`src/rtl/din_pulse_sequencer.sv`:
```
// Pulse-burst driver for the toggle FSM din input: N one-cycle pulses spaced gap+2 cycles apart.
// Define SEQ_CHECK_EN to build the dout-toggle checker that drives err; otherwise err is tied low.
module din_pulse_sequencer #(
    parameter int CNT_W = 8,
    parameter int GAP_W = 4
) (
    input  logic             clk,
    input  logic             rst,
    input  logic             start,
    input  logic [CNT_W-1:0] num_pulses,
    input  logic [GAP_W-1:0] gap,
    input  logic             abort,
    input  logic             fsm_dout,
    output logic             fsm_din,
    output logic             ready,
    output logic             busy,
    output logic             done,
    output logic [CNT_W-1:0] pulses_sent,
    output logic             err
);

    typedef enum logic [2:0] {
        WARM0,
        WARM1,
        IDLE,
        PULSE,
        GAP,
        DONE
    } state_t;

    state_t           state;
    state_t           next_state;
    logic [CNT_W-1:0] n_lat;
    logic [GAP_W-1:0] g_lat;
    logic [GAP_W:0]   gap_cnt;
    logic             accept;
    logic             gap_last;

    always_comb begin
        next_state = state;
        accept     = 1'b0;
        gap_last   = (gap_cnt == {1'b0, g_lat});
        case (state)
            WARM0: next_state = WARM1;
            WARM1: next_state = IDLE;
            IDLE: begin
                if (start) begin
                    accept     = 1'b1;
                    next_state = (num_pulses == '0) ? DONE : PULSE;
                end
            end
            PULSE: next_state = abort ? IDLE : GAP;
            GAP: begin
                if (abort)
                    next_state = IDLE;
                else if (gap_last)
                    next_state = (pulses_sent < n_lat) ? PULSE : DONE;
            end
            DONE:    next_state = IDLE;
            default: next_state = IDLE;
        endcase
    end

    // Outputs are decoded from next_state so every one of them comes straight off a flop.
    always_ff @(posedge clk or posedge rst) begin
        if (rst) begin
            state       <= WARM0;
            fsm_din     <= 1'b0;
            ready       <= 1'b0;
            busy        <= 1'b0;
            done        <= 1'b0;
            pulses_sent <= '0;
            n_lat       <= '0;
            g_lat       <= '0;
            gap_cnt     <= '0;
        end else begin
            state   <= next_state;
            fsm_din <= (next_state == PULSE);
            ready   <= (next_state == IDLE);
            busy    <= (next_state == PULSE) || (next_state == GAP) || (next_state == DONE);
            done    <= (next_state == DONE);

            if (accept) begin
                n_lat       <= num_pulses;
                g_lat       <= gap;
                pulses_sent <= '0;
            end else if (state == PULSE && !abort) begin
                pulses_sent <= pulses_sent + {{(CNT_W-1){1'b0}}, 1'b1};
            end

            if (state == GAP && !gap_last)
                gap_cnt <= gap_cnt + {{GAP_W{1'b0}}, 1'b1};
            else
                gap_cnt <= '0;
        end
    end

`ifdef SEQ_CHECK_EN
    logic exp_level;

    // The toggle FSM flips on the edge that samples din, so the first GAP cycle sees the new level.
    always_ff @(posedge clk or posedge rst) begin
        if (rst) begin
            exp_level <= 1'b0;
            err       <= 1'b0;
        end else if (accept) begin
            exp_level <= fsm_dout;
            err       <= 1'b0;
        end else if (state == PULSE) begin
            exp_level <= ~exp_level;
        end else if (state == GAP && gap_cnt == '0 && !abort && fsm_dout != exp_level) begin
            err <= 1'b1;
        end
    end
`else
    logic unused_fsm_dout;

    assign unused_fsm_dout = fsm_dout;
    assign err             = 1'b0;
`endif

endmodule
```
`config.mk`:
```
export PLATFORM = ihp-sg13g2
export DESIGN_NAME = din_pulse_sequencer
export DESIGN_NICKNAME = d
export VERILOG_FILES = /design/src/rtl/din_pulse_sequencer.sv
export SDC_FILE = /design/constraint.sdc
export NUM_CORES = 1
export LEC_CHECK = 0
export BUFFER_PORTS_ARGS = -buffer_cell sg13g2_buf_4
export CAP_MARGIN = 25
export CORE_MARGIN = 24
export CORE_UTILIZATION = 50
export CTS_CLUSTER_DIAMETER = 60
export DETAILED_ROUTE_END_ITERATION = 8
export PLACE_DENSITY = 0.74
export SLEW_MARGIN = 0
export SYNTH_ARGS = -nofsm -noshare
export SYNTH_HDL_FRONTEND = slang
export SYNTH_SLANG_ARGS = --single-unit
```
`constraint.sdc`:
```
create_clock -name clk -period 2.8 [get_ports clk]
set_clock_uncertainty 0.15 [all_clocks]
set_input_delay 0.56 -clock clk [delete_from_list [all_inputs] [get_ports clk]]
set_output_delay 0.56 -clock clk [all_outputs]
set_load 0.01 [all_outputs]
```
== Yosys cells after proc, flatten, opt, wreduce, memory -nomap -nowiden ==
Cells that the tools add are included.

* Bits in registers: 32
* Bits in latches: 0
* RAM bits: 0
* Bits in read-only memories: 0
* Output and inout bits: 13
* Word-level logic and storage cells: 41
* Memories kept: 0

* Add/sub/neg operators: 2
* Multipliers: 0
* Div/mod/pow operators: 0
* $lt $le $gt $ge: 1
* Equality and inequality tests: 8
* Shift-type cells: 0
* Mux-type cells: 12
* Bitwise operators: 0
* Reduce and logical (&&, ||, !) cells: 9

{| class="wikitable"
|+ Operators with widths
! operator !! number
|-
| $mux W3 || 6
|-
| $mux W8 || 2
|-
| $eq A3 B2 Y1 const B || 4
|-
| $pmux W3 S4 || 1
|-
| $eq A3 B3 Y1 const B || 3
|-
| $add A8 B1 Y8 const B || 1
|-
| $logic_not A8 Y1 || 1
|-
| $lt A8 B8 Y1 || 1
|-
| $add A5 B1 Y5 const B || 1
|-
| $eq A5 B4 Y1 || 1
|-
| $mux W5 || 1
|-
| $logic_not A3 Y1 || 1
|-
| $logic_and A1 B1 Y1 || 2
|-
| $logic_not A1 Y1 || 2
|-
| $logic_or A1 B1 Y1 || 2
|-
| $mux W1 || 2
|-
| $reduce_bool A2 Y1 || 1
|}

== Depth between registers and ports, before layout ==
Gate-level depths: netlist of run 1.

* Depth in word-level cells: 8
* Gate-level depth with buffers: 6
* Gate-level depth less buffers: 6

== Worst setup path before layout of run 1 ==
OpenSTA, ideal clock, no wires.

* Kind: input -> register
* Start point: input port abort
* End point: register pulses_sent[6]
* Arrival time: 1.232 ns
* Required time: 2.529 ns
* Path slack: 1.298 ns
* Cell stages on the path: 6
* Path through: nand2b_2 > a21oi_2 > and3_2 > nand4_1 > xor2_1 > nor2_2

* Longest elaborated chain between the ends: 3

{| class="wikitable"
|+ Ends and longest elaborated chain
! what !! RTL line !! text
|-
| start, declared || 12 || <nowiki>input logic abort,</nowiki>
|-
| $logic_not A1 Y1 || 87 || <nowiki>end else if (state == PULSE && !abort) begin</nowiki>
|-
| $logic_and A1 B1 Y1 || 87 ||
|-
| $reduce_bool A2 Y1 (no source line) || n/a ||
|-
| end signal, assigned || 88 || <nowiki>pulses_sent <= pulses_sent + {{(CNT_W-1){1'b0}}, 1'b1};</nowiki>
|-
| end, declared || 18 || <nowiki>output logic [CNT_W-1:0] pulses_sent,</nowiki>
|}

Every way passes these cells.
A chain may end at the register's enable or synchronous reset.

== Worst setup path in the final report of run 1 ==
* Start point: input port start
* End point: register n_lat[1]

* Longest elaborated chain between the ends: 2

{| class="wikitable"
|+ Ends and longest elaborated chain
! what !! RTL line !! text
|-
| start, declared || 9 || <nowiki>input logic start,</nowiki>
|-
| $mux W1 || 47 || <nowiki>if (start) begin</nowiki>
|-
| $mux W1 || 43 || <nowiki>case (state)</nowiki>
|-
| end signal, assigned || 84 || <nowiki>n_lat <= num_pulses;</nowiki>
|-
| end, declared || 33 || <nowiki>logic [CNT_W-1:0] n_lat;</nowiki>
|}

Every way passes these cells.

==> flow_summary_export.csv, run 1 <==
group,metric,value,unit
status,status,"finished, final reports clean",
die,core_area,0.00541,sq mm
timing,drv_fanout,0,
timing,setup_tns,0,ps
clock_network,cts.sinks,32,
layout,final_nets,218,
clock_network,h-tree-depth,3,
worst_setup_path,r2r_end,"n_lat[1]$_DFFE_PP0P_",
worst_setup_path,cp.required,2750,ps
job,max_cap_viol_count,0,
clock_network,clkLatencyLatePin,220,ps
clock_network,cts_buffers,9,
synthesis,synth_comb_area_leader,"simple AND/OR/NAND/NOR gates",
clock_network,cts.path.max_buffers,2,
timing,min_period,1600,ps
power,power.density,430,mW/mm^2
placed_design,postPlaceCellArea,0.00330,sq mm
synthesis,synthDominantCellAreaShare,54.5,%
die,die_w,124,um
worst_hold_path,hold_path_class,"reg2reg",
route,via_per_inst,5.88,
timing,relSlewSlack,88.6,%
clock_network,cts_resized,0,
die,ios,30,
global_routing,grt_overflow_total,0,
power,power_leakage,144,nW
synthesis,synth_top_area_cell,"dfrbpq_1",
worst_hold_path,hold_depth,1,
layout,n_antenna_cell,0,
route,dr.pass1.iters,4,
clock_network,root_buffer,"buf_4",
die,taps,0,
route,antenna_left,0,
timing,setup_ws,1200,ps
synthesis,yosys-top-cells-area,"dfrbpq_1 (55%), mux2_1 (6.3%), xor2_1 (5.6%)",
route,routedWlPerCell,24.6,um
timing,hold_violations,0,
global_routing,grtUsageTotal,4.81,%
timing,rsz0062_at_grt,"no",
layout,drive_gt1_share,22.1,%
synthesis,ys_ff_latch,32,
route,drc,0,
synthesis,synth_area,0.00287,sq mm
synthesis,syn_inst,158,
worst_setup_path,start_kind,"input pin",
layout,area_growth,19.4,%
die,num_rows,19,
route,wl_metal2,2.62,mm
worst_setup_path,critPathMaxFanout,7,
timing,drv_slew,0,
worst_setup_path,regToRegStartpoint,"state[2]$_DFF_PP0_",
timing,tightestPinTransition,286,ps
route,vias,1170,
placed_design,place.gp.congestion,0.478,
synthesis,avgSynthCellArea,18.2,sq um
timing,setup_violations,0,
die,die_h,124,um
die,initial_core_util,53.1,%
clock_network,hold_buffers,0,
layout,design_area,0.00343,sq mm
placed_design,dp_slack,947,ps
global_routing,grt_pass1_vias,1280,
synthesis,synth_xor_area_share,7.58,%
synthesis,yosys_warnings,1,
synthesis,synth_compound_area_share,8.08,%
global_routing,grt_start_max_net_pins,9,
worst_setup_path,ff2ff_setup_slack,1210,ps
route,drt_wl_total,4.90,mm
worst_hold_path,hp-start,"n_lat[0]$_DFFE_PP0P_",
clock_network,cts_tree,"done",
synthesis,synth_cell_type_count,31,
synthesis,synth-seq-area-share,54.5,%
power,vdd.ir_drop.worst,4.16,mV
worst_setup_path,cp.arrival,1550,ps
synthesis,synth_flop_cell,"dfrbpq_1",
placed_design,port_buffers,27,
synthesis,syn-num-nets,175,
route,dr_wl_metal4,67,um
worst_hold_path,hold_end,"n_lat[0]$_DFFE_PP0P_",
worst_setup_path,ff2ff_path_depth,6,
route,drt_iter0_markers,45,
synthesis,yosys-top-cells-count,"dfrbpq_1 (32), nor2_1 (16), inv_1 (11), xor2_1 (11), mux2_1 (10)",
timing,finalCritPeriodShare,57.2,%
route,top_layer_used,"Metal4",
route,wl_metal3,2.22,mm
clock_network,path_clk_slew,40,ps
synthesis,synthSimpleGateAreaFrac,20.3,%
synthesis,yosys.cell_count.top_type,"dfrbpq_1",
synthesis,synthMuxAreaShare,6.31,%
worst_setup_path,end_kind,"flip-flop",
placed_design,hpwl,3.96,mm
global_routing,antenna_found_initial,0,
worst_setup_path,worstSetupPathType,"in2reg",
timing,max_freq,625,MHz
die,fp.dieArea,0.0153,sq mm
clock_network,post-cts-setup-buffers,0,
worst_setup_path,startpoint,"start",
global_routing,grt_pass1_wl,7.96,mm
[layout make-up]
cell class / count / area, sq um
fill: 282 / 1980
sequential: 32 / 1570
multi-input combinational: 111 / 1220
timing repair buffer: 35 / 450
clock buffer: 9 / 131
inverter: 11 / 59.9
tie: 1 / 7.26
[metal layers]
metal	track usage [%]	up-vias
Metal4	0	0
Metal5	0	-
Metal3	7.64	17
Metal1	-	641
Metal2	12.1	512
[metrics by stage]
step | utilization, % | hold WS, ps | instances | total power, mW
6_report | 63.4 | 164 | 199 | 1.48
5_1_grt | 63.4 | 181 | 199 | 1.56
4_1_cts | 63.4 | 167 | 199 | 1.49
3_5_place_dp | 61.0 | 157 | 190 | 1.27
3_3_place_gp | 61.0 | 155 | 190 | 1.25
2_1_floorplan | - | 140 | 158 | 1.14
[flip-flops by register name, indices dropped and copies added, names as in the netlist]
name / flops
ready: 1
g_lat: 4
done: 1
gap_cnt: 5
fsm_din: 1
n_lat: 8
pulses_sent: 8
state: 3
busy: 1
[logic make-up (layout without fill, tap and decap cells)]
kind of cell / after synthesis / in the layout
multiplexers: 10 / 10
flip-flops: 32 / 32
other: 1 / 1
AO/OA/AOI/OAI: 22 / 22
buffers and inverters: 14 / 55
XOR/XNOR: 15 / 15
AND/OR/NAND/NOR: 64 / 64
[worst max-delay path, cell delays in order]
cell and delay, ps:
buf_4 80, nand2b_2 50, nor2_1 240, buf_1 220, buf_1 190, mux2_1 200
[power breakdown]
group / switching (mW) / internal, mW
registers: 0.0737 / 0.819
logic: 0.163 / 0.204
clock network: 0.0995 / 0.117
total: 0.336 / 1.14
[cell usage in the layout, fill, tap and decap left out, drive strengths merged, types with 3 or more instances in the layout]
master,Yosys,final
buf,3,44
dfrbpq,32,32
nor2,18,18
inv,11,11
xor2,11,11
mux2,10,10
nand2,9,9
o21ai,9,9
nand2b,8,8
nor2b,7,7
nand4,5,5
nand3,5,5
a21oi,5,5
xnor2,4,4
a22oi,3,3
a21o,3,3
nor3,3,3
[worst max-delay path by stage]
stage	to	slack, ps
after floorplan	pulses_sent[6]$_DFFE_PP0P_	1300
after global placement	n_lat[0]$_DFFE_PP0P_	990
after detailed placement	n_lat[1]$_DFFE_PP0P_	950
after CTS	n_lat[1]$_DFFE_PP0P_	1190
after global routing	n_lat[1]$_DFFE_PP0P_	1080
final	n_lat[1]$_DFFE_PP0P_	1200
Power figures use the tool's default switching activity.
==> run 2, diff against run 1 <==
==> constraint.sdc (replaced) <==
create_clock -name clk -period 1.6 [get_ports clk]
set_clock_uncertainty 0.15 [all_clocks]
set_input_delay 0.32 -clock clk [delete_from_list [all_inputs] [get_ports clk]]
set_output_delay 0.32 -clock clk [all_outputs]
set_load 0.01 [all_outputs]
==> flow_summary_export.csv, run 2 (synthesis results as in run 1) <==
group,metric,value,unit
global_routing,grt_pass1_vias,1231,
global_routing,grtUsageTotal,4.65,%
worst_setup_path,slowest_delay,240,ps
timing,rsz0062_at_grt,"no",
power,switching_share,22.7,%
route,drt_wl_total,4.82,mm
worst_setup_path,critPathMaxFanout,8,
clock_network,cts.path.max_buffers,2,
route,antenna_left,0,
worst_setup_path,path_delay_family,"buffers and inverters",
layout,layout_common_cells,"buf_4 (36), dfrbpq_1 (32), nor2_1 (16), inv_1 (11), xor2_1 (11)",
die,fp.dieArea,0.0153,sq mm
timing,drv_slew,0,
placed_design,port_buffers,27,
route,routedWlPerCell,24.0,um
route,drc,0,
worst_setup_path,end_kind,"flip-flop",
clock_network,hold_buffers,0,
route,dr_wl_metal4,31,um
die,die_w,124,um
die,core_area,0.00541,sq mm
worst_setup_path,cp.arrival,1260,ps
clock_network,cts_buffers,9,
global_routing,grt_overflow_total,0,
clock_network,clkLatencyLatePin,220,ps
route,vias,1176,
timing,min_period,1310,ps
timing,setup_violations,0,
timing,max_freq,764,MHz
global_routing,antenna_found_initial,0,
worst_setup_path,ff2ff_setup_slack,290,ps
clock_network,cts.sinks,32,
die,taps,0,
placed_design,hpwl,3.87,mm
worst_setup_path,worstSetupPathType,"reg2reg",
clock_network,cts_tree,"done",
worst_hold_path,hold_path_class,"in2reg",
clock_network,root_buffer,"buf_4",
power,p_int,2.00,mW
timing,hold_violations,0,
worst_setup_path,slowest_stage,"dfrbpq_1",
clock_network,path_clk_slew,40,ps
clock_network,h-tree-depth,3,
route,drt_iter0_markers,42,
job,max_cap_viol_count,0,
timing,finalCritPeriodShare,81.8,%
timing,setup_tns,0,ps
worst_setup_path,cp.required,1550,ps
route,dr.pass1.iters,4,
status,status,"finished, final reports clean",
timing,tightestPinTransition,230,ps
clock_network,post-cts-setup-buffers,0,
layout,drive_gt1_share,22.9,%
layout,area_growth,20.0,%
clock_network,cts_resized,0,
worst_setup_path,start_kind,"flip-flop",
timing,drv_fanout,0,
global_routing,grt_start_max_net_pins,9,
route,via_per_inst,5.85,
worst_setup_path,cp.buffers_inverters,3,
placed_design,place.gp.congestion,0.479,
timing,setup_ws,292,ps
global_routing,grt_pass1_wl,7.76,mm
power,power.switching,0.585,mW
layout,fin_util,63.7,%
route,wl_metal3,2.18,mm
worst_setup_path,path_cells,"inv_1, nand2_1, nor2_1, buf_1, buf_1, o21ai_1",
layout,n_antenna_cell,0,
power,power_leakage,142,nW
power,seqPwrFrac,60.5,%
die,num_rows,19,
route,top_layer_used,"Metal5",
power,vdd.ir_drop.worst,4.11,mV
placed_design,dp_slack,150,ps
die,die_h,124,um
layout,final_nets,220,
worst_setup_path,cpMostUsedCell,"buf_1",
timing,holdWs,111,ps
power,p_comb_share,24.9,%
die,ios,30,
power,pwr-share-clk,14.6,%
timing,relSlewSlack,90.8,%
layout,top_regs,"n_lat (8), pulses_sent (8), gap_cnt (5)",
power,power.density,748,mW/mm^2
layout,layout_commonest_cell,"buf_4",
route,wl_metal2,2.59,mm
die,initial_core_util,53.1,%
run 2: changes by cell type in the layout (fill, tap and decap cells not counted), sizes merged:
cell	before	now
buf	44	46
run 2: final timing paths:
check | start | endpoint | cells after the start
hold / removal | num_pulses[7] | n_lat[7]$_DFFE_PP0P_ | 3
hold reg to reg | n_lat[0]$_DFFE_PP0P_ | n_lat[0]$_DFFE_PP0P_ | 1
setup reg to reg | state[2]$_DFF_PP0_ | n_lat[7]$_DFFE_PP0P_ | 6
max in group asynchronous | rst | fsm_din$_DFF_PP0_ | 4
setup / recovery | state[2]$_DFF_PP0_ | n_lat[7]$_DFFE_PP0P_ | 6
min in group asynchronous | rst | n_lat[0]$_DFFE_PP0P_ | 2
run 2: metrics by stage:
step	instance area (sq um)	std cells	power [mW]
2_1_floorplan	2870	158	1.99
3_3_place_gp	3320	192	2.19
3_5_place_dp	3320	192	2.22
4_1_cts	3450	201	2.60
5_1_grt	3450	201	2.72
6_report	3450	201	2.58
run 2: metal layers:
metal / vias to the layer above / global-route usage, %
Metal2: 520 / 11.4
Metal3: 9 / 7.64
Metal1: 645 / -
Metal5: - / 0
Metal4: 2 / 0
run 2: layout make-up:
cell class | count | area (sq um)
clock buffer | 9 | 131
timing repair buffer | 37 | 468
multi-input combinational | 111 | 1220
sequential | 32 | 1570
fill | 278 | 1960
inverter | 11 | 59.9
tie | 1 | 7.26
run 2: worst reg2reg max path: stages, from the launching register on:
cell and delay (ps):
dfrbpq_1 240, inv_1 90, nand2_1 100, nor2_1 120
buf_1 200, buf_1 210, o21ai_1 80
run 2: power by group through the flow:
| stage | clock network [mW] | registers, mW | logic [mW] |
|---|---|---|---|
| final | 0.378 | 1.56 | 0.642 |
| after global routing | 0.418 | 1.59 | 0.712 |
| after detailed placement | 0 | 1.57 | 0.646 |
| after global placement | 0 | 1.56 | 0.628 |
| after CTS | 0.388 | 1.56 | 0.651 |
| after floorplan | 0 | 1.55 | 0.442 |
==> run 3, diff against run 2 <==
--- a/config.mk
+++ b/config.mk
@@ -11,7 +11,7 @@
 export CORE_UTILIZATION = 50
 export CTS_CLUSTER_DIAMETER = 60
 export DETAILED_ROUTE_END_ITERATION = 8
-export PLACE_DENSITY = 0.74
+export PLACE_DENSITY = 0.77
 export SLEW_MARGIN = 0
 export SYNTH_ARGS = -nofsm -noshare
 export SYNTH_HDL_FRONTEND = slang
==> constraint.sdc (replaced) <==
create_clock -name clk -period 1.2 [get_ports clk]
set_clock_uncertainty 0.15 [all_clocks]
set_input_delay 0.24 -clock clk [delete_from_list [all_inputs] [get_ports clk]]
set_output_delay 0.24 -clock clk [all_outputs]
set_load 0.01 [all_outputs]
==> flow_summary_export.csv, run 3 (synthesis results as in run 1) <==
group,metric,value,unit
die,ios,30,
layout,top_regs,"n_lat (8), pulses_sent (8), gap_cnt (5)",
clock_network,clkLatencyLatePin,210,ps
worst_setup_path,start_kind,"flip-flop",
timing,drv_fanout,0,
layout,drive_gt1_share,27.4,%
worst_setup_path,slowest_delay,190,ps
route,drt_iter0_markers,78,
worst_hold_path,hold_path_class,"in2reg",
placed_design,hpwl,4.35,mm
timing,setup_violations,1,
route,vias,1326,
worst_setup_path,regToRegStartpoint,"gap_cnt[0]$_DFF_PP0_",
timing,min_period,1220,ps
timing,tightestPinTransition,211,ps
clock_network,cts_tree,"done",
worst_setup_path,cpMostUsedCell,"nor2_1",
job,max_cap_viol_count,0,
layout,n_antenna_cell,0,
power,power_leakage,130,nW
status,violations,"setup timing",
clock_network,cts.path.max_buffers,2,
route,antenna_left,0,
die,die_h,124,um
worst_hold_path,hold_depth,3,
global_routing,grt_pass1_wl,8.59,mm
worst_setup_path,path_cells,"xor2_1, nor2_1, nand4_1, buf_1, nor2_1, a21o_1, and2_1",
route,dr.pass1.iters,4,
die,fp.dieArea,0.0153,sq mm
clock_network,path_clk_slew,40,ps
layout,layout_common_cells,"buf_4 (38), buf_1 (30), dfrbpq_1 (27), nor2_1 (15)",
global_routing,antenna_found_initial,0,
power,vdd.ir_drop.worst,8.64,mV
worst_setup_path,ff2ff_path_depth,7,
route,drt_wl_total,5.42,mm
route,dr_wl_metal4,217,um
worst_setup_path,critPathMaxFanout,2,
clock_network,h-tree-depth,3,
timing,relSlewSlack,91.6,%
die,die_w,124,um
power,power.density,962,mW/mm^2
layout,layout_commonest_cell,"buf_4",
global_routing,grt_pass1_vias,1385,
layout,area_growth,30.3,%
placed_design,port_buffers,27,
clock_network,cts_buffers,9,
worst_setup_path,ff2ff_setup_slack,-20,ps
worst_setup_path,end_kind,"flip-flop",
timing,setup_tns,-22.1,ps
timing,max_freq,818,MHz
die,initial_core_util,53.1,%
status,status,"finished with violations",
global_routing,grt_start_max_net_pins,9,
route,via_per_inst,5.77,
worst_setup_path,cp.required,1150,ps
route,routedWlPerCell,23.6,um
global_routing,grt_overflow_total,0,
worst_setup_path,cp.arrival,1170,ps
power,total_power,3.60,mW
die,core_area,0.00541,sq mm
route,wl_metal3,2.34,mm
layout,final_nets,249,
route,drc,0,
layout,fillerInstances,252,
worst_setup_path,slowest_stage,"dfrbpq_1",
timing,hold_violations,0,
worst_setup_path,r2r_end,"fsm_din$_DFF_PP0_",
worst_hold_path,hold_end,"n_lat[7]$_DFFE_PP0P_",
layout,multi_input_area,0.00124,sq mm
layout,fin_util,69.2,%
worst_setup_path,worstSetupPathType,"reg2reg",
placed_design,dp_cells,214,
timing,drv_slew,0,
global_routing,grtUsageTotal,4.99,%
worst_hold_path,hp-start,"num_pulses[7]",
timing,setup_ws,-22.1,ps
placed_design,place.gp.congestion,0.517,
timing,finalCritPeriodShare,102,%
clock_network,cts.sinks,32,
route,wl_metal2,2.86,mm
layout,stdcell_count,230,
die,num_rows,19,
timing,rsz0062_at_grt,"yes",
layout,seq_area,0.00158,sq mm
clock_network,root_buffer,"buf_4",
clock_network,hold_buffers,0,
die,taps,0,
run 3: cell count changes in the layout (fill, tap and decap cells not counted), sizes merged:
cell and delta:
buf +29
run 3: what timing repair did:
item	in CTS	in global routing
setup endpoints to repair	10	24
hold endpoints to repair	0	0
resized for setup	5	10
setup buffers	2	5
pin swaps	8	7
run 3: worst max-delay path: cells and delay by family, from the launching register on:
family                 cells  cell delay (ps)
AND/OR/NAND/NOR            4              410
flip-flops                 1              190
XOR/XNOR                   1              120
buffers and inverters      1              110
AO/OA/AOI/OAI              1              110
run 3: per-layer routing:
metal | vias up | track usage (%) | part of all wire [%]
Metal1 | 707 | - | -
Metal3 | 39 | 7.96 | 43
Metal4 | 0 | 0 | 4.0
Metal5 | - | 0 | 0
Metal2 | 580 | 12.5 | 53
run 3: cell type report:
class / count / share of cell area, %
clock buffer: 9 / 3.49
multi-input combinational: 111 / 33.1
sequential: 32 / 42.1
timing repair buffer: 66 / 19.5
tie: 1 / 0.194
inverter: 11 / 1.60
run 3: how the worst max path moves through the flow:
stage | cells after the start | start | end | slack, ps
6_report | 7 | gap_cnt[0]$_DFF_PP0_ | fsm_din$_DFF_PP0_ | -20
2_1_floorplan | 6 | abort | pulses_sent[6]$_DFFE_PP0P_ | 20
3_5_place_dp | 7 | num_pulses[3] | fsm_din$_DFF_PP0_ | -180
3_3_place_gp | 7 | num_pulses[3] | fsm_din$_DFF_PP0_ | -160
4_1_cts | 6 | state[2]$_DFF_PP0_ | pulses_sent[7]$_DFFE_PP0P_ | -4
5_1_grt | 6 | state[2]$_DFF_PP0_ | pulses_sent[7]$_DFFE_PP0P_ | -70
run 3: stage by stage:
stage | hold WS [ps] | worst slack [ps] | instance area [sq um]
3_3_place_gp | 157 | -156 | 3510
5_1_grt | 40.6 | -71.9 | 3740
3_5_place_dp | 164 | -178 | 3510
4_1_cts | 41.8 | -3.93 | 3670
2_1_floorplan | 140 | 17.8 | 2870
6_report | 44.5 | -22.1 | 3740
run 3: power breakdown:
| group | internal (mW) | switching [mW] |
|---|---|---|
| clock network | 0.273 | 0.227 |
| logic | 0.569 | 0.461 |
| registers | 1.92 | 0.149 |
